Note: the PDK is modified. The flow below ran on ASAP7 with modified .lib files, in which the cells' delays, pin capacitances and power were randomly rescaled. The results are therefore not those of the original ASAP7. The other PDK files (.lef, .gds, wire RC) are unchanged.

--- config.mk ---
export PLATFORM = asap7
export DESIGN_NAME = instruction_loader
export DESIGN_NICKNAME = d
export VERILOG_FILES = /design/src/rtl/instruction_loader_pkg.sv /design/src/rtl/instruction_loader_word_assembler.sv /design/src/rtl/instruction_loader.sv
export SDC_FILE = /design/constraint.sdc
export NUM_CORES = 1
export LEC_CHECK = 0
export CAP_MARGIN = 10
export CORE_MARGIN = 1.2
export CORE_UTILIZATION = 31
export CORNER = WC
export DETAILED_ROUTE_END_ITERATION = 8
export DONT_BUFFER_PORTS = 1
export GPL_ROUTABILITY_DRIVEN = 0
export HOLD_SLACK_MARGIN = 8.0
export SYNTH_ARGS = -nofsm -noshare
export SYNTH_HDL_FRONTEND = slang
export SYNTH_SLANG_ARGS = --single-unit
export WC_NLDM_LIB_FILES = /design/modified/asap7sc7p5t_AO_RVT_SS_nldm_211120.lib /design/modified/asap7sc7p5t_INVBUF_RVT_SS_nldm_220122.lib /design/modified/asap7sc7p5t_OA_RVT_SS_nldm_211120.lib /design/modified/asap7sc7p5t_SIMPLE_RVT_SS_nldm_211120.lib /design/modified/asap7sc7p5t_SEQ_RVT_SS_nldm_220123.lib
--- constraint.sdc ---
# times in ps, capacitances in fF
create_clock -name clk -period 530 [get_ports clk]
set_input_delay 26.5 -clock clk [delete_from_list [all_inputs] [get_ports clk]]
set_output_delay 26.5 -clock clk [all_outputs]
set_load 1 [all_outputs]
--- src/rtl/instruction_loader_pkg.sv ---
// Shared types and constants for the instruction-memory boot loader.
package instruction_loader_pkg;

  typedef enum logic [2:0] {
    IDLE,
    RECEIVE,
    WRITE,
    DONE,
    ERROR
  } loader_state_t;

  localparam int unsigned BYTES_PER_WORD = 4;
  localparam int unsigned WORD_ADDR_STEP = 4;

  // True when the byte index selects the most significant lane of a word.
  function automatic logic is_last_lane(input logic [1:0] index);
    return index == 2'(BYTES_PER_WORD - 1);
  endfunction

endpackage

--- src/rtl/instruction_loader_word_assembler.sv ---
// Little-endian byte-to-word assembler: byte k of a word lands in lane [8k+7:8k].
module word_assembler
  import instruction_loader_pkg::*;
(
  input  logic        clk,
  input  logic        rst,
  input  logic        clear,
  input  logic        load_byte,
  input  logic [7:0]  data,
  output logic [31:0] word,
  output logic        word_full
);

  logic [1:0] index;

  // The byte being loaded now completes the word.
  assign word_full = load_byte && is_last_lane(index);

  // Byte index counter and lane register; the index wraps after the last lane.
  always_ff @(posedge clk or posedge rst) begin
    if (rst) begin
      index <= '0;
      word  <= '0;
    end else if (clear) begin
      index <= '0;
      word  <= '0;
    end else if (load_byte) begin
      case (index)
        2'd0:    word[7:0]   <= data;
        2'd1:    word[15:8]  <= data;
        2'd2:    word[23:16] <= data;
        default: word[31:24] <= data;
      endcase
      index <= index + 2'd1;
    end
  end

endmodule

--- src/rtl/instruction_loader.sv ---
// Boot-time instruction memory writer: byte stream in, one word write per four bytes.
module instruction_loader
  import instruction_loader_pkg::*;
#(
  parameter int size_memory  = 1024,
  parameter int size_address = 12
) (
  input  logic                    clk,
  input  logic                    rst,
  input  logic                    start,
  input  logic                    in_valid,
  input  logic [7:0]              in_data,
  input  logic                    in_last,
  output logic                    in_ready,
  output logic                    wr_en,
  output logic [size_address-1:0] wr_address,
  output logic [31:0]             wr_data,
  output logic                    busy,
  output logic                    done,
  output logic                    error,
  output logic [size_address-2:0] words_loaded
);

  localparam logic [size_address-2:0] MAX_WORDS = (size_address-1)'(size_memory);
  localparam logic [size_address-1:0] ADDR_STEP = size_address'(WORD_ADDR_STEP);

  loader_state_t state, state_next;

  logic [size_address-1:0] addr_q;
  logic                    last_q;
  logic                    accept;
  logic                    at_capacity;
  logic                    load_byte;
  logic                    clear;
  logic                    word_full;

  // A byte is accepted whenever the source offers one in RECEIVE.
  assign accept      = in_valid && (state == RECEIVE);
  assign at_capacity = (words_loaded == MAX_WORDS);
  // Bytes arriving once the memory is full are dropped rather than assembled.
  assign load_byte   = accept && !at_capacity;
  assign clear       = start && ((state == IDLE) || (state == DONE) || (state == ERROR));

  word_assembler u_assembler (
    .clk       (clk),
    .rst       (rst),
    .clear     (clear),
    .load_byte (load_byte),
    .data      (in_data),
    .word      (wr_data),
    .word_full (word_full)
  );

  // State register.
  always_ff @(posedge clk or posedge rst) begin
    if (rst) begin
      state <= IDLE;
    end else begin
      state <= state_next;
    end
  end

  // Next-state decode; overflow takes precedence over word completion and in_last.
  always_comb begin
    state_next = state;
    case (state)
      IDLE, DONE, ERROR: begin
        if (start) begin
          state_next = RECEIVE;
        end
      end
      RECEIVE: begin
        if (accept) begin
          if (at_capacity) begin
            state_next = ERROR;
          end else if (word_full) begin
            state_next = WRITE;
          end else if (in_last) begin
            state_next = ERROR;
          end
        end
      end
      WRITE: begin
        state_next = last_q ? DONE : RECEIVE;
      end
      default: begin
        state_next = IDLE;
      end
    endcase
  end

  // Address and word counters; the write address is latched with the completing
  // byte so it keeps naming the last written word once the counter moves on.
  always_ff @(posedge clk or posedge rst) begin
    if (rst) begin
      addr_q       <= '0;
      words_loaded <= '0;
      wr_address   <= '0;
      last_q       <= 1'b0;
    end else begin
      if (clear) begin
        addr_q       <= '0;
        words_loaded <= '0;
      end
      if (word_full) begin
        wr_address <= addr_q;
        last_q     <= in_last;
      end
      if (state == WRITE) begin
        addr_q       <= addr_q + ADDR_STEP;
        words_loaded <= words_loaded + (size_address-1)'(1);
      end
    end
  end

  // Status and handshake outputs decoded from state only.
  assign in_ready = (state == RECEIVE);
  assign wr_en    = (state == WRITE);
  assign busy     = (state == RECEIVE) || (state == WRITE);
  assign done     = (state == DONE);
  assign error    = (state == ERROR);

endmodule
--- asap7_excerpts/config.mk ---
# Excerpt of asap7/config.mk
# The design's config.mk overrides what is set with ?=.
export DONT_USE_CELLS          = *x1p*_ASAP7* *xp*_ASAP7*
export DONT_USE_CELLS          += SDF* ICG*
export IO_PLACER_H             ?= M4
export IO_PLACER_V             ?= M5
export PLACE_DENSITY ?= 0.60
export MIN_ROUTING_LAYER       ?= M2
export MIN_CLK_ROUTING_LAYER   ?= M4
export MAX_ROUTING_LAYER       ?= M7
--- asap7_excerpts/tech.lef ---
# Excerpt of asap7/lef/asap7_tech_1x_201209.lef
LAYER M1
  TYPE ROUTING ;
  DIRECTION VERTICAL ;
  PITCH 0.036 ;
  WIDTH 0.018 ;
END M1
LAYER M2
  TYPE ROUTING ;
  DIRECTION HORIZONTAL ;
  WIDTH 0.018 ;
  PITCH 0.045 0.036 ;
END M2
LAYER M3
  TYPE ROUTING ;
  DIRECTION VERTICAL ;
  PITCH 0.036 ;
  WIDTH 0.018 ;
END M3
LAYER M4
  TYPE ROUTING ;
  DIRECTION HORIZONTAL ;
  PITCH 0.048 ;
  WIDTH 0.024 ;
END M4
LAYER M5
  TYPE ROUTING ;
  DIRECTION VERTICAL ;
  PITCH 0.048 ;
  WIDTH 0.024 ;
END M5
LAYER M6
  TYPE ROUTING ;
  DIRECTION HORIZONTAL ;
  PITCH 0.064 ;
  WIDTH 0.032 ;
END M6
LAYER M7
  TYPE ROUTING ;
  DIRECTION VERTICAL ;
  PITCH 0.064 ;
  WIDTH 0.032 ;
  TYPE ROUTING ;
  DIRECTION VERTICAL ;
END M7
# Excerpt of asap7/lef/asap7sc7p5t_28_R_1x_220121a.lef
SITE asap7sc7p5t
  CLASS CORE ;
  SIZE 0.054 BY 0.270 ;
END asap7sc7p5t
--- asap7_excerpts/setRC.tcl ---
# Excerpt of asap7/setRC.tcl
# Resistance in kohm and capacitance in fF, per um of wire. Final timing uses extracted values instead.
set_layer_rc -layer M2 -resistance 4.62311E-02 -capacitance 1.84542E-01
set_layer_rc -layer M3 -resistance 3.63251E-02 -capacitance 1.53955E-01
set_layer_rc -layer M4 -resistance 2.03083E-02 -capacitance 1.89434E-01
set_layer_rc -layer M5 -resistance 1.93005E-02 -capacitance 1.71593E-01
set_layer_rc -layer M6 -resistance 1.18619E-02 -capacitance 1.76146E-01
set_layer_rc -layer M7 -resistance 1.25311E-02 -capacitance 1.47030E-01
set_wire_rc -signal -resistance 3.23151E-02 -capacitance 1.73323E-01
set_wire_rc -clock -resistance 5.13971E-02 -capacitance 1.44549E-01
--- asap7_excerpts/modified/cells.lib ---
/* modified .lib: these are not the original PDK's values */
/* An excerpt, not the whole library; the values are the modified ones that the flow read. Cells:
   for some kinds of gate, the type with the most instances after synthesis of run 1. It also covers
   part of the worst setup path after layout of run 1. Some of that path's arcs have their delay
   table, with only the index points near the path's slews and loads. Where several tables fit an
   arc's edges, the slowest sets its delay; tables that set no delay on this path are left out. The
   other tables are samples, cut to their first index points. Units and nominal conditions, the same
   in each file, are given once. Everything else is left out. */
/* /design/modified/asap7sc7p5t_AO_RVT_SS_nldm_211120.lib (modified) */
library (asap7sc7p5t_AO_RVT_SS_nldm_211120) {
  delay_model : table_lookup;
  capacitive_load_unit (1,ff);
  leakage_power_unit : "1pW";
  time_unit : "1ps";
  voltage_unit : "1V";
  nom_voltage : 0.63;
  lu_table_template (delay_template_7x7_x1) {
    variable_1 : input_net_transition;
    variable_2 : total_output_net_capacitance;
  }
  power_lut_template (power_template_7x7_x1) {
    variable_1 : input_transition_time;
    variable_2 : total_output_net_capacitance;
  }
  cell (AO21x1_ASAP7_75t_R) {
    area : 0.08748;
    leakage_power () {
      value : 606.317;
    }
    pin (Y) {
      direction : output;
      function : "(A1 * A2) + (B)";
      timing () {
        related_pin : "A1";
        timing_sense : positive_unate;
        timing_type : combinational;
        cell_rise (delay_template_7x7_x1) {
          index_1 ("5, 10");
          index_2 ("0.72, 1.44");
          values ( \
            "24.0398, 29.1553", \
            "25.27, 30.3885" \
          );
        }
      }
      internal_power () {
        related_pin : "B";
        when : "(!A1 * !A2)";
        rise_power (power_template_7x7_x1) {
          index_1 ("5, 10");
          index_2 ("0.72, 1.44");
          values ( \
            "0.0520175, 0.0537239", \
            "0.0505107, 0.0522831" \
          );
        }
      }
    }
    pin (A1) {
      direction : input;
      capacitance : 0.401315;
    }
    pin (A2) {
      direction : input;
      capacitance : 0.412037;
    }
    pin (B) {
      direction : input;
      capacitance : 0.41273;
    }
  }
}
/* /design/modified/asap7sc7p5t_INVBUF_RVT_SS_nldm_220122.lib (modified) */
library (asap7sc7p5t_INVBUF_RVT_SS_nldm_211120) {
  lu_table_template (delay_template_7x7_x1) {
    variable_1 : input_net_transition;
    variable_2 : total_output_net_capacitance;
  }
  power_lut_template (power_template_7x7_x1) {
    variable_1 : input_transition_time;
    variable_2 : total_output_net_capacitance;
  }
  cell (BUFx2_ASAP7_75t_R) {
    area : 0.0729;
    leakage_power () {
      value : 697.783;
    }
    pin (Y) {
      direction : output;
      function : "A";
      internal_power () {
        related_pin : "A";
        rise_power (power_template_7x7_x1) {
          index_1 ("5, 10");
          index_2 ("1.44, 2.88, 5.76");
          values ( \
            "0.101331, 0.105947, 0.109558", \
            "0.0999303, 0.104391, 0.108041" \
          );
        }
      }
    }
    pin (A) {
      direction : input;
      capacitance : 0.481175;
    }
  }
  cell (BUFx3_ASAP7_75t_R) {
    area : 0.08748;
    pin (Y) {
      direction : output;
      function : "A";
      timing () {
        related_pin : "A";
        timing_sense : positive_unate;
        timing_type : combinational;
        cell_fall (delay_template_7x7_x1) {
          index_1 ("40, 80, 160");
          index_2 ("5.76, 11.52, 23.04");
          values ( \
            "47.0003, 57.1968, 76.393", \
            "58.3894, 68.8137, 88.1221", \
            "73.4556, 84.1558, 103.758" \
          );
        }
      }
    }
    pin (A) {
      direction : input;
      capacitance : 0.558322;
    }
  }
  cell (INVx1_ASAP7_75t_R) {
    area : 0.04374;
    leakage_power () {
      value : 282.863;
    }
    pin (Y) {
      direction : output;
      function : "!A";
      timing () {
        related_pin : "A";
        timing_sense : negative_unate;
        timing_type : combinational;
        cell_fall (delay_template_7x7_x1) {
          index_1 ("40, 80, 160");
          index_2 ("1.44, 2.88, 5.76");
          values ( \
            "32.2409, 43.7362, 62.8453", \
            "44.1892, 60.3181, 84.0413", \
            "60.1016, 82.3266, 116.001" \
          );
        }
      }
    }
    pin (A) {
      direction : input;
      capacitance : 0.532465;
    }
  }
}
/* /design/modified/asap7sc7p5t_OA_RVT_SS_nldm_211120.lib (modified) */
library (asap7sc7p5t_OA_RVT_SS_nldm_211120) {
  lu_table_template (delay_template_7x7_x1) {
    variable_1 : input_net_transition;
    variable_2 : total_output_net_capacitance;
  }
  cell (OA211x2_ASAP7_75t_R) {
    area : 0.11664;
    pin (Y) {
      direction : output;
      function : "(A1 * B * C) + (A2 * B * C)";
      timing () {
        related_pin : "B";
        timing_sense : positive_unate;
        timing_type : combinational;
        when : "(A1 * !A2 * C)";
        cell_rise (delay_template_7x7_x1) {
          index_1 ("10, 20");
          index_2 ("1.44, 2.88");
          values ( \
            "35.8305, 41.6354", \
            "38.1823, 43.9814" \
          );
        }
      }
    }
    pin (A1) {
      direction : input;
      capacitance : 0.380115;
    }
    pin (A2) {
      direction : input;
      capacitance : 0.404379;
    }
    pin (B) {
      direction : input;
      capacitance : 0.306551;
    }
    pin (C) {
      direction : input;
      capacitance : 0.315131;
    }
  }
  cell (OA21x2_ASAP7_75t_R) {
    area : 0.10206;
    leakage_power () {
      value : 973.315;
    }
    pin (Y) {
      direction : output;
      function : "(A1 * B) + (A2 * B)";
    }
    pin (A1) {
      direction : input;
      capacitance : 0.430924;
    }
    pin (A2) {
      direction : input;
      capacitance : 0.456056;
    }
    pin (B) {
      direction : input;
      capacitance : 0.446551;
    }
  }
}
/* /design/modified/asap7sc7p5t_SIMPLE_RVT_SS_nldm_211120.lib (modified) */
library (asap7sc7p5t_SIMPLE_RVT_SS_nldm_211120) {
  lu_table_template (delay_template_7x7_x1) {
    variable_1 : input_net_transition;
    variable_2 : total_output_net_capacitance;
  }
  cell (AND3x1_ASAP7_75t_R) {
    area : 0.08748;
    leakage_power () {
      value : 708.666;
    }
    pin (Y) {
      direction : output;
      function : "(A * B * C)";
      timing () {
        related_pin : "A";
        timing_sense : positive_unate;
        timing_type : combinational;
        cell_rise (delay_template_7x7_x1) {
          index_1 ("5, 10, 20");
          index_2 ("0.72, 1.44, 2.88");
          values ( \
            "37.5411, 44.3703, 56.2181", \
            "38.9581, 45.7472, 57.6288", \
            "42.2064, 49.0153, 60.8886" \
          );
        }
      }
    }
    pin (A) {
      direction : input;
      capacitance : 0.466368;
    }
    pin (B) {
      direction : input;
      capacitance : 0.434463;
    }
    pin (C) {
      direction : input;
      capacitance : 0.433792;
    }
  }
  cell (NAND2x1_ASAP7_75t_R) {
    area : 0.08748;
    leakage_power () {
      value : 611.94;
    }
    pin (Y) {
      direction : output;
      function : "(!A) + (!B)";
      timing () {
        related_pin : "B";
        timing_sense : negative_unate;
        timing_type : combinational;
        cell_rise (delay_template_7x7_x1) {
          index_1 ("10, 20, 40");
          index_2 ("0.72, 1.44");
          values ( \
            "11.7273, 15.8872", \
            "14.7403, 18.7485", \
            "19.4086, 24.6857" \
          );
        }
      }
    }
    pin (A) {
      direction : input;
      capacitance : 0.91565;
    }
    pin (B) {
      direction : input;
      capacitance : 0.9152;
    }
  }
  cell (NOR2x1_ASAP7_75t_R) {
    area : 0.08748;
    leakage_power () {
      value : 486.911;
    }
    pin (Y) {
      direction : output;
      function : "(!A * !B)";
      timing () {
        related_pin : "A";
        timing_sense : negative_unate;
        timing_type : combinational;
        cell_rise (delay_template_7x7_x1) {
          index_1 ("5, 10, 20");
          index_2 ("0.72, 1.44, 2.88");
          values ( \
            "10.3191, 13.7602, 20.5672", \
            "11.5268, 14.9934, 21.8284", \
            "13.6176, 17.1101, 23.9867" \
          );
        }
      }
    }
    pin (A) {
      direction : input;
      capacitance : 0.705154;
    }
    pin (B) {
      direction : input;
      capacitance : 0.716741;
    }
  }
  cell (OR4x1_ASAP7_75t_R) {
    area : 0.10206;
    leakage_power () {
      value : 578.452;
    }
    pin (Y) {
      direction : output;
      function : "(A) + (B) + (C) + (D)";
      timing () {
        related_pin : "C";
        timing_sense : positive_unate;
        timing_type : combinational;
        cell_fall (delay_template_7x7_x1) {
          index_1 ("40, 80, 160");
          index_2 ("2.88, 5.76");
          values ( \
            "65.2133, 79.0787", \
            "70.6647, 84.6343", \
            "78.7363, 93.1658" \
          );
        }
      }
    }
    pin (A) {
      direction : input;
      capacitance : 0.504129;
    }
    pin (B) {
      direction : input;
      capacitance : 0.463991;
    }
    pin (C) {
      direction : input;
      capacitance : 0.460326;
    }
    pin (D) {
      direction : input;
      capacitance : 0.477701;
    }
  }
  cell (TIEHIx1_ASAP7_75t_R) {
    area : 0.04374;
    leakage_power () {
      value : 0.789964;
    }
    pin (H) {
      direction : output;
      function : "1";
    }
  }
  cell (XNOR2x2_ASAP7_75t_R) {
    area : 0.16038;
    leakage_power () {
      value : 1771.18;
    }
    pin (Y) {
      direction : output;
      function : "(A * B) + (!A * !B)";
      timing () {
        related_pin : "A";
        timing_sense : positive_unate;
        timing_type : combinational;
        when : "B";
        cell_rise (delay_template_7x7_x1) {
          index_1 ("5, 10");
          index_2 ("1.44, 2.88");
          values ( \
            "34.804, 41.2271", \
            "36.2484, 42.6737" \
          );
        }
      }
    }
    pin (A) {
      direction : input;
      capacitance : 0.640556;
    }
    pin (B) {
      direction : input;
      capacitance : 0.609742;
    }
  }
}
/* /design/modified/asap7sc7p5t_SEQ_RVT_SS_nldm_220123.lib (modified) */
library (asap7sc7p5t_SEQ_RVT_SS_nldm_220123) {
  lu_table_template (delay_template_7x7) {
    variable_1 : input_net_transition;
    variable_2 : total_output_net_capacitance;
  }
  power_lut_template (passive_power_template_7x1) {
    variable_1 : input_transition_time;
  }
  cell (DFFASRHQNx1_ASAP7_75t_R) {
    area : 0.37908;
    leakage_power () {
      value : 2602.85;
    }
    pin (QN) {
      direction : output;
      function : "IQN";
      timing () {
        related_pin : "CLK";
        timing_sense : non_unate;
        timing_type : rising_edge;
        cell_rise (delay_template_7x7) {
          index_1 ("20, 40");
          index_2 ("2.88, 5.76, 11.52");
          values ( \
            "86.1882, 104.932, 137.517", \
            "92.0002, 110.751, 143.388" \
          );
        }
      }
    }
    pin (CLK) {
      direction : input;
      capacitance : 0.325487;
      internal_power () {
        when : "(!D * !RESETN * !SETN * !QN)";
        rise_power (passive_power_template_7x1) {
          index_1 ("5, 10, 20");
          values ( \
            "0.165569, 0.164343, 0.162401" \
          );
        }
      }
    }
    pin (D) {
      direction : input;
      capacitance : 0.395858;
    }
    pin (RESETN) {
      direction : input;
      capacitance : 0.528019;
    }
    pin (SETN) {
      direction : input;
      capacitance : 0.769807;
    }
    ff (IQN,IQNN) {
      clear : "!SETN";
      clocked_on : "CLK";
      next_state : "!D";
      preset : "!RESETN";
    }
  }
}
(results with the modified .lib)
# Use of the excerpt's cells after synthesis of run 1
[synth_cell_usage] lib_cell="INVx1" count=72 area_um2=3.149
[synth_cell_usage] lib_cell="DFFASRHQNx1" count=69 area_um2=26.157
[synth_cell_usage] lib_cell="BUFx2" count=56 area_um2=4.082
[synth_cell_usage] lib_cell="AO21x1" count=37 area_um2=3.237
[synth_cell_usage] lib_cell="AND3x1" count=29 area_um2=2.537
[synth_cell_usage] lib_cell="NAND2x1" count=19 area_um2=1.662
[synth_cell_usage] lib_cell="OA21x2" count=18 area_um2=1.837
[synth_cell_usage] lib_cell="OA211x2" count=12 area_um2=1.400
[synth_cell_usage] lib_cell="OR4x1" count=9 area_um2=0.919
[synth_cell_usage] lib_cell="NOR2x1" count=7 area_um2=0.612
[synth_cell_usage] lib_cell="BUFx3" count=3 area_um2=0.262
[synth_cell_usage] lib_cell="XNOR2x2" count=2 area_um2=0.321
[synth_cell_usage] lib_cell="TIEHIx1" count=1 area_um2=0.044
[synth_cell_usage] lib_cell="other types (18)" count=71 area_um2=7.727
[synth_cell_usage] lib_cell="total" count=405 area_um2=53.946

# Slew, load and delay along the final worst setup path of run 1
# With extracted wires. A load is pins plus wire; the timer also models wire resistance, so a delay can differ from the table's value at that load.
[layout_launch] path_type="flip-flop to flip-flop" launch_clock_arrival_ps=90.7
[layout_path_arcs] lib_cell="DFFASRHQNx1" arc="CLK->QN" edges="rise->rise" wire_delay_in_ps=0.0 in_slew_ps=30.8 fanout=5 load_fF=3.31 arc_delay_ps=92.0
[layout_path_arcs] lib_cell="INVx1" arc="A->Y" edges="rise->fall" wire_delay_in_ps=0.1 in_slew_ps=57.9 fanout=5 load_fF=3.16 arc_delay_ps=53.2
[layout_path_arcs] lib_cell="OR4x1" arc="C->Y" edges="fall->fall" wire_delay_in_ps=0.1 in_slew_ps=61.0 fanout=5 load_fF=3.56 arc_delay_ps=71.1
[layout_path_arcs] lib_cell="OR4x2" arc="D->Y" edges="fall->fall" wire_delay_in_ps=0.4 in_slew_ps=43.9 fanout=30 load_fF=22.48 arc_delay_ps=115.3
[layout_path_arcs] lib_cell="BUFx3" arc="A->Y" edges="fall->fall" wire_delay_in_ps=3.1 in_slew_ps=120.5 fanout=9 load_fF=6.62 arc_delay_ps=67.4
[layout_path_arcs] lib_cell="NAND2x1" arc="B->Y" edges="fall->rise" wire_delay_in_ps=0.3 in_slew_ps=34.2 fanout=1 load_fF=0.41 arc_delay_ps=15.9
[layout_path_arcs] lib_cell="OA211x2" arc="B->Y" edges="rise->rise" wire_delay_in_ps=0.0 in_slew_ps=19.9 fanout=1 load_fF=0.58 arc_delay_ps=34.7
[layout_path_end] arrival_ps=544.5 required_ps=596.2 path_slack_ps=51.7

(results with the modified .lib)
==> out/qor.yml, run 1 <==
detailed_routing:
  postRouteAntennaNets: 0
  vias: 3719
  via_per_inst: 6.48
  avgRoutedWirePerCell_um: 2.00
  drc: 0
  routed_wl_um: 1150
  firstDrtPassIters: 3
  drt_iter0_drc: 76
critical_path:
  worstSetupEndpoint: "u_assembler.word[31]$_DFFE_PP0P_"
  critPathLaunchType: "register"
  crit_fanout: 30
  regToRegSetupSlack_ps: 52
  critPathRequiredTime_ps: 596
  worstPathCellList: "INVx1 > OR4x1 > OR4x2 > BUFx3 > NAND2x1 > OA211x2"
  cpPeakStageDelay_ps: 115
  crit_type: "reg -> reg"
  crit_slowest_cell: "OR4x2"
  endpoint_kind: "register"
  r2r_start: "state[2]$_DFFE_PP0P_"
  rr_endpoint: "u_assembler.word[31]$_DFFE_PP0P_"
  cp-startpoint: "state[2]$_DFFE_PP0P_"
  reg2regPathDepth: 6
  worst_ep_arrival_time_ps: 544
timing:
  period_share_pct: 90.2
  worst_pin_slew_ps: 168
  finClkSkew_ps: 5.79
  tns_ps: 0
  setup_viol: 0
  drv_slew: 0
  slew_headroom_pct: 47.5
  fmax_mhz: 2090
  min_period_ps: 478
  hold_viol: 0
  rsz0062_at_grt: "no"
die:
  die-width_um: 15.6
  ios: 73
  die_y_um: 15.6
  core_area_um2: 170
  start_util_pct: 31.7
  row_count: 48
  dieArea_um2: 243
layout:
  stdcell_count: 574
  antenna_cells: 0
  final_cell_mix: "INVx1, DFFASRHQNx1, TIEHIx1"
  layout_commonest_cell: "INVx1"
  multi_input_area_um2: 19.4
  finalCoreUtilization_pct: 35.5
  area_delta_synth_final_pct: 12.0
  fillers: 858
  nNetsFinal: 486
  stdcell_area_um2: 60.4
  final_layout_size_suffix_gt1_share_pct: 27.0
  ff_latch_area_um2: 26.2
grt:
  grt_pass1_vias: 3240
  grt_max_degree: 41
  grt_usage_pct: 5.82
  grt_pass1_wl_um: 1790
  grt_overflow: 0
status:
  status: "complete, no violations"
clock_tree:
  clkSlewWorstSetupHoldPaths_ps: 32
  clockRootBuffer: "BUFx4"
  clk_latency_ps: 92
  cts_sinks: 69
  cts_max_path_buffers: 2
  cts_made_buffers: 9
  htreeDepth: 3
  cts_tree: "built"
yosys:
  synthesis.instances: 405
  synth_area_um2: 53.9
  avgSynthCellArea_um2: 0.133
  synth.ff_latch_count: 69
  synth_cell_types: 31
  yosys_warnings: 1
  ys_seq_area_share_pct: 48.5
place:
  place_inst: 513
  post_dp_cell_area_um2: 55.3
  port_buffers: 0
  post-dp-hpwl_um: 818
flow_run:
  cap_violations: 0
min_path:
  hold_path.class: "in -> async"
power_and_ir_drop:
  power_density_nw_per_um2: 5140
  vdd_drop_max_mv: 1.21
  p_leak_nw: 280
-- logic make-up (layout without fill, tap and decap cells) --
family	Yosys count	after routing	synth area share [%]
XOR/XNOR	2	2	0.595
buffers and inverters	137	141	15.4
flip-flops	69	69	48.5
AND/OR/NAND/NOR	102	102	17.6
other	2	71	0.162
AO/OA/AOI/OAI	93	93	17.7
-- routing by layer --
layer	part of all wire [%]	wire length, um	track usage (%)	vias up
M1	-	-	-	1338
M2	34	385	12.5	2061
M3	48	555	11.3	269
M4	13	154	2.95	51
M5	4.4	50	1.87	0
M6	0	0	0	0
M7	0	0	0	-
-- synth_stat cells --
master / count / area, um^2
AND2x2: 21 / 1.84
AND3x1: 29 / 2.54
AND4x1: 1 / 0.102
AND5x2: 1 / 0.292
AO21x1: 37 / 3.24
AO32x1: 9 / 1.05
AOI21x1: 6 / 0.700
AOI22x1: 1 / 0.146
BUFx12f: 1 / 0.262
BUFx2: 56 / 4.08
BUFx3: 3 / 0.262
BUFx6f: 3 / 0.437
DFFASRHQNx1: 69 / 26.2
INVx1: 72 / 3.15
INVx2: 2 / 0.117
NAND2x1: 19 / 1.66
NAND3x1: 1 / 0.160
NOR2x1: 7 / 0.612
NOR3x1: 1 / 0.160
OA211x2: 12 / 1.40
OA21x2: 18 / 1.84
OAI21x1: 9 / 1.05
OAI22x1: 1 / 0.146
OR2x2: 3 / 0.262
OR3x1: 7 / 0.612
OR4x1: 9 / 0.919
OR4x2: 1 / 0.117
OR5x1: 2 / 0.233
TIEHIx1: 1 / 0.0437
TIELOx1: 1 / 0.0437
XNOR2x2: 2 / 0.321
-- power by group --
| part | switching, W | total, W | internal [W] |
|---|---|---|---|
| Combinational | 0.0000668 | 0.000116 | 0.0000493 |
| Clock | 0.0000387 | 0.0000695 | 0.0000307 |
| Sequential | 0.0000197 | 0.000125 | 0.000105 |
| Total | 0.000125 | 0.000311 | 0.000185 |
-- timing repair --
action                    in CTS  in global routing
hold endpoints to repair      69                  2
gates resized for setup        0                  0
hold buffers                  43                  2
setup buffers                  0                  0
-- worst max-delay path, delay by kind of cell (launching register included) --
family	cells	cell delay, ps
AOI/OAI and AO/OA	1	35
buffers and inverters	2	121
DFF	1	92
and+or+nand+nor	3	202
-- metrics by stage --
step                      setup WS (ps)  power (W)  hold slack [ps]
final                              51.7   0.000311             7.66
after global routing               37.5   0.000328             11.5
after CTS                          53.9   0.000313             9.18
after detailed placement           58.8   0.000236             38.9
after global placement             66.0   0.000234             38.5
after floorplan                     115   0.000235             37.7
-- worst min-delay path by stage --
| stage | from | cells past startpoint | endpoint | slack (ps) |
|---|---|---|---|---|
| after floorplan | in_valid | 2 | state[2]$_DFFE_PP0P_ | 38 |
| after global placement | in_data[2] | 1 | u_assembler.word[18]$_DFFE_PP0P_ | 39 |
| after detailed placement | in_data[0] | 1 | u_assembler.word[16]$_DFFE_PP0P_ | 39 |
| after CTS | in_data[1] | 3 | u_assembler.word[25]$_DFFE_PP0P_ | 9 |
| after global routing | in_data[3] | 3 | u_assembler.word[27]$_DFFE_PP0P_ | 12 |
| final | rst | 3 | u_assembler.index[0]$_DFFE_PP0P_ | 8 |
-- registers in the layout, indices dropped and copies added (netlist names) --
signal / flops
u_assembler.index: 2
words_loaded: 11
wr_address: 10
state: 3
u_assembler.word: 32
last_q: 1
addr_q: 10
-- area by class of cell --
cell class,count,area share [%]
repair buffers,51,6.39
inverters,74,5.45
clock inverters,6,0.724
well taps,96,4.63
flip-flops and latches,69,43.3
multi-input cells,197,32.1
clock buffers,10,2.24
tie cells,71,5.14
(Power assumes the default switching activity.)
==> inputs of run 2 (changes only) <==
- CELL_PAD_IN_SITES_DETAIL_PLACEMENT: not set -> 0
- CELL_PAD_IN_SITES_GLOBAL_PLACEMENT: not set -> 1
- PLACE_DENSITY_LB_ADDON: not set -> 0.1
(results with the modified .lib)
==> run 2 against run 1 <==
Against the previous run:
- worst setup slack worse by 7.0 ps
- clock skew hardly changed
- sequential power hardly changed
- via count is 1.3% lower
- worst hold slack better by 7.4 ps
- cell area is 0.27% lower
- critical endpoint is now u_assembler.word[22]$_DFFE_PP0P_
- largest cell class unchanged
- routed wire length is 8.4% higher
- flip-flop and latch count stayed put
- maximum frequency is 1.4% lower
- non-clock buffer count is 4 higher
- clock power is 16% lower
==> out/qor.yml, run 2 (synthesis gave the netlist of run 1 again) <==
timing:
  hold_viol: 0  # unchanged
  worst_pin_slew_ps: 216  # +47.7 ps
  whs_ps: 15.1  # +7.43 ps
  rsz0062_at_grt: "no"
  min_period_ps: 485  # +7.01 ps
  fmax_mhz: 2060  # -1.4%
  setup_viol: 0  # unchanged
  worst_slack_ps: 44.7  # -7.01 ps
  drv_slew: 0  # unchanged
  tns_ps: 0  # unchanged
  period_share_pct: 91.6  # +1.3 points
  slew_headroom_pct: 32.6  # -15 points
  finClkSkew_ps: 5.76  # -0.0273 ps
layout:
  antenna_cells: 0  # unchanged
  area_delta_synth_final_pct: 11.7
  largest_register: "u_assembler.word"
  final_cell_mix: "INVx1, DFFASRHQNx1, TIEHIx1"
  largest_reg_flops: 32  # unchanged
  top_regs: "u_assembler.word x32, words_loaded x11"
  fillers: 913  # +6.4%
  layout_commonest_cell: "INVx1"
  final_layout_size_suffix_gt1_share_pct: 27.6  # +0.61 points
  nNetsFinal: 490  # +0.82%
  stdcell_area_um2: 60.3  # -0.27%
status:
  status: "complete, no violations"
power_and_ir_drop:
  power_density_nw_per_um2: 4960  # -3.6%
  p_total_w: 0.000299  # -3.8%
  vdd_drop_max_mv: 0.946  # -22%
  p_leak_nw: 277  # -0.84%
clock_tree:
  postCtsSetupBuffers: 0  # unchanged
  htreeDepth: 3  # unchanged
  cts_made_buffers: 9  # unchanged
  clockRootBuffer: "BUFx4"
  cts_tree: "built"
  cts_resized: 0  # unchanged
  clk_latency_ps: 92  # about the same
  cts_sinks: 69  # unchanged
  cts_max_path_buffers: 2  # unchanged
  clkSlewWorstSetupHoldPaths_ps: 31  # about the same
flow_run:
  cap_violations: 0  # unchanged
critical_path:
  r2r_start: "state[2]$_DFFE_PP0P_"
  worst_ep_arrival_time_ps: 554  # +9 ps
  cp-startpoint: "state[2]$_DFFE_PP0P_"
  crit_fanout: 46  # +53%
  critPathBufInv: 2  # unchanged
  cpPeakStageDelay_ps: 118  # +3 ps
  cp_top_family: "compound AO/OA/AOI/OAI gates"
  crit_slowest_cell: "AO21x2"
  critPathLaunchType: "register"
  critPathRequiredTime_ps: 598  # +2 ps
  worstPathCellList: "INVx1 > OR3x1 > AO21x2 > AND3x1 > AO21x1 > BUFx2"
  endpoint_kind: "register"
  crit_type: "reg -> reg"
detailed_routing:
  drc: 0  # unchanged
  wl_m4_um: 92  # -40%
  routed_wl_um: 1240  # +8.4%
  vias: 3669  # -1.3%
  drt_iter0_drc: 122  # +61%
  wl_m3_um: 553  # -0.36%
  avgRoutedWirePerCell_um: 2.15  # +7.6%
  firstDrtPassIters: 3  # unchanged
  postRouteAntennaNets: 0  # unchanged
  via_per_inst: 6.35  # -2.0%
  m2_length_um: 532  # +38%
die:
  start_util_pct: 31.7  # unchanged
  die-width_um: 15.6  # unchanged
  dieArea_um2: 243  # unchanged
  ios: 73  # unchanged
  die_y_um: 15.6  # unchanged
  core_area_um2: 170  # unchanged
  row_count: 48  # unchanged
grt:
  grt_max_degree: 47  # +15%
  grt_overflow: 0  # unchanged
  grt_pass1_wl_um: 1870  # +4.3%
  grt_usage_pct: 6.19  # +0.37 points
  grt_pass1_vias: 3181  # -1.8%
place:
  port_buffers: 0  # unchanged
  post_dp_cell_area_um2: 55.4  # about the same
  post-dp-hpwl_um: 834  # +1.9%
  dp_slack_ps: 74.3  # +15.5 ps
min_path:
  worstHoldStart: "in_data[7]"
  hold_path.class: "in -> reg"
-- run 2: worst paths after layout --
check	end	slack, ps	depth (start not counted)
worst max-delay path	u_assembler.word[22]$_DFFE_PP0P_	45	6
worst min-delay path	u_assembler.word[31]$_DFFE_PP0P_	15	3
worst max register to register	u_assembler.word[22]$_DFFE_PP0P_	45	6
worst min register to register	words_loaded[8]$_DFFE_PP0P_	77	1
max in group asynchronous	words_loaded[10]$_DFFE_PP0P_	432	4
min in group asynchronous	u_assembler.word[29]$_DFFE_PP0P_	26	4
-- run 2: metal layers --
metal | GRT usage (%) | up-vias | share of wire [%]
M1 | - | 1346 | -
M5 | 2.76 | 0 | 5.1
M3 | 10.9 | 177 | 44
M2 | 14.5 | 2083 | 43
M6 | 0 | 0 | 0
M7 | 0 | - | 0
M4 | 2.50 | 63 | 7.4
-- run 2: worst register-to-register path, stage delays in order (launching register included) --
cell         delay, ps
DFFASRHQNx1         96
INVx1               59
OR3x1               47
AO21x2             119
AND3x1              89
AO21x1              27
BUFx2               27
-- run 2: final cells by class --
cell class	instances	area (um^2)	area share, %
multi-input cells	197	19.4	32.2
flip-flops and latches	69	26.2	43.4
inverters	74	3.30	5.47
repair buffers	55	4.11	6.82
tie cells	71	3.11	5.15
well taps	96	2.80	4.65
clock buffers	9	0.919	1.52
clock inverters	7	0.467	0.774
-- run 2: timing repair --
item                       CTS  global route
hold endpoints to repair    74             3
hold buffers                45             3
setup endpoints to repair    0             0
-- run 2: stage by stage --
stage | instances | utilization, %
global placement | 514 | 32.6
CTS | 575 | 35.3
global route | 578 | 35.4
floorplan | 474 | -
detailed placement | 514 | 32.6
finish | 578 | 35.4
-- run 2: power by group --
group	switching (W)	internal, W	total, W
Combinational	0.0000659	0.0000496	0.000116
Sequential	0.0000195	0.000105	0.000125
Clock	0.0000387	0.0000198	0.0000585
==> inputs of run 3 (changes only) <==
==> constraint.sdc (replaced) <==
# times in ps, capacitances in fF
create_clock -name clk -period 530 [get_ports clk]
set_input_delay 79.5 -clock clk [delete_from_list [all_inputs] [get_ports clk]]
set_output_delay 79.5 -clock clk [all_outputs]
set_load 1 [all_outputs]
(results with the modified .lib)
==> run 3 against run 2 <==
Against the previous run:
- clock-buffer cell count rose by 3
- utilization is 1.5 points lower
- non-clock buffer count shrank 37
- cell count down 6.4%
- maximum frequency is 0.96% higher
- critical path type is now reg -> out
==> out/qor.yml, run 3 (synthesis gave the netlist of run 1 again) <==
timing:
  drv_slew: 0  # unchanged
  setup_viol: 0  # unchanged
  tns_ps: 0  # unchanged
  period_share_pct: 90.7  # -0.87 points
  fmax_mhz: 2080  # +0.96%
  hold_viol: 0  # unchanged
  rsz0062_at_grt: "no"
  finClkSkew_ps: 6.55  # +0.789 ps
  worst_pin_slew_ps: 219  # +3.58 ps
  min_period_ps: 481  # -4.60 ps
  slew_headroom_pct: 31.5  # -1.1 points
  worst_slack_ps: 49.3  # +4.60 ps
power_and_ir_drop:
  p_sw_w: 0.000120  # -3.4%
  power_frac_comb_pct: 37.1  # -1.6 points
  power_frac_seq_pct: 42.5  # +0.8 points
  p_total_w: 0.000293  # -2.0%
  p_leak_nw: 262  # -5.6%
  power_density_nw_per_um2: 5080  # +2.4%
  vdd_drop_max_mv: 1.05  # +11%
  internal-power_w: 0.000173  # -1.1%
  pwr-share-clk_pct: 20.4  # +0.8 points
  p_sw_share_pct: 40.9  # -0.57 points
layout:
  final_layout_size_suffix_gt1_share_pct: 21.6  # -6.0 points
  antenna_cells: 0  # unchanged
  largest_register: "u_assembler.word"
  layout_commonest_cell: "INVx1"
  top_regs: "u_assembler.word x32, words_loaded x11"
  final_cell_mix: "INVx1, DFFASRHQNx1, TIEHIx1"
  nNetsFinal: 453  # -7.6%
  fillers: 833  # -8.8%
  area_delta_synth_final_pct: 6.86
  stdcell_count: 541  # -6.4%
  largest_reg_flops: 32  # unchanged
critical_path:
  endpoint_kind: "primary output"
  crit_fanout: 13  # -72%
  cp_top_family: "buffers and inverters"
  cpPeakStageDelay_ps: 91  # -28 ps
  cp-startpoint: "state[2]$_DFFE_PP0P_"
  critPathBufInv: 3  # +1
  worstPathCellList: "INVx1 > OR3x1 > INVx1 > BUFx3"
  r2r_start: "state[2]$_DFFE_PP0P_"
  crit_type: "reg -> out"
  critPathLaunchType: "register"
  critPathRequiredTime_ps: 451  # -148 ps
  crit_path_frequent_cell: "INVx1"
  crit_slowest_cell: "DFFASRHQNx1"
  worst_ep_arrival_time_ps: 401  # -152 ps
die:
  row_count: 48  # unchanged
  die_y_um: 15.6  # unchanged
  core_area_um2: 170  # unchanged
  ios: 73  # unchanged
  dieArea_um2: 243  # unchanged
  die-width_um: 15.6  # unchanged
  start_util_pct: 31.7  # unchanged
clock_tree:
  cts_resized: 0  # unchanged
  clockRootBuffer: "BUFx4"
  cts_sinks: 69  # unchanged
  clkSlewWorstSetupHoldPaths_ps: 32  # about the same
  cts_max_path_buffers: 2  # unchanged
  clk_latency_ps: 92  # about the same
  cts_made_buffers: 9  # unchanged
  cts_tree: "built"
  htreeDepth: 3  # unchanged
place:
  dp_slack_ps: 72.6  # -1.63 ps
  post-dp-hpwl_um: 826  # -0.95%
  place_inst: 514  # unchanged
  port_buffers: 0  # unchanged
grt:
  grt_pass1_wl_um: 1860  # -0.27%
  grt_overflow: 0  # unchanged
  grt_max_degree: 70  # +49%
  grt_usage_pct: 6.24  # +0.049 points
  grt_pass1_vias: 3099  # -2.6%
detailed_routing:
  avgRoutedWirePerCell_um: 2.26  # +5.1%
  drc: 0  # unchanged
  firstDrtPassIters: 3  # unchanged
  via_per_inst: 6.55  # +3.1%
  vias: 3541  # -3.5%
  drt_iter0_drc: 67  # -45%
  postRouteAntennaNets: 0  # unchanged
  routed_wl_um: 1220  # -1.6%
status:
  status: "complete, no violations"
flow_run:
  cap_violations: 0  # unchanged
min_path:
  hold_path.class: "in -> async"
## run 3: cell count changes in the layout (fill, tap and decap cells not counted), sizes merged
cell | previous run | this run
INV | 81 | 78
BUF | 64 | 30
## run 3: final cells by class
class	instances	area, um^2	area share (%)
Clock inverter	4	0.262	0.455
Inverter	74	3.30	5.72
Clock buffer	12	1.15	2.00
Tie cell	71	3.11	5.39
Sequential cell	69	26.2	45.4
Timing Repair Buffer	18	1.47	2.55
Tap cell	96	2.80	4.86
Multi-Input combinational cell	197	19.4	33.7
## run 3: path summary, 6_finish.rpt
check | cells past startpoint | slack, ps | to
setup / recovery | 4 | 49 | wr_en
hold / removal | 2 | 15 | u_assembler.word[3]$_DFFE_PP0P_
setup reg to reg | 5 | 67 | u_assembler.word[25]$_DFFE_PP0P_
hold reg to reg | 1 | 75 | words_loaded[8]$_DFFE_PP0P_
max in group asynchronous | 2 | 468 | wr_address[4]$_DFFE_PP0P_
min in group clk | 3 | 21 | state[1]$_DFFE_PP0P_
## run 3: stage by stage
stage / hold WS, ps / cell area, um^2 / util [%]
final: 15.1 / 57.6 / 33.9
after global routing: 11.0 / 57.6 / 33.9
after CTS: 15.1 / 57.6 / 33.9
after detailed placement: 76.3 / 55.4 / 32.6
after global placement: 76.2 / 55.4 / 32.6
after floorplan: 71.1 / 57.0 / -
## run 3: worst reg2reg max path: stages (launching register included)
cell	delay [ps]
DFFASRHQNx1	96
INVx1	60
OR3x1	47
AO21x2	118
BUFx3	82
OA211x2	36
## run 3: routing by layer
| layer | vias up | track usage, % | wire [um] | part of all wire (%) |
|---|---|---|---|---|
| M2 | 2028 | 14.5 | 508 | 42 |
| M5 | 0 | 2.86 | 64 | 5.2 |
| M3 | 184 | 11.0 | 544 | 44 |
| M6 | 0 | 0 | 0 | 0 |
| M7 | - | 0 | 0 | 0 |
| M1 | 1272 | - | - | - |
| M4 | 57 | 2.60 | 105 | 8.6 |
## run 3: power by group through the flow
stage	sequential, W	clock [W]	combinational (W)
2_1_floorplan	0.000123	0	0.000112
3_3_place_gp	0.000127	0	0.000108
3_5_place_dp	0.000127	0	0.000109
4_1_cts	0.000125	0.0000615	0.000112
5_1_grt	0.000127	0.0000661	0.000119
6_report	0.000125	0.0000597	0.000109
## run 3: what timing repair did
item,in CTS,in global routing
hold buffers,11,0
setup buffers,0,0
setup endpoints to repair,0,0
hold endpoints to repair,27,0
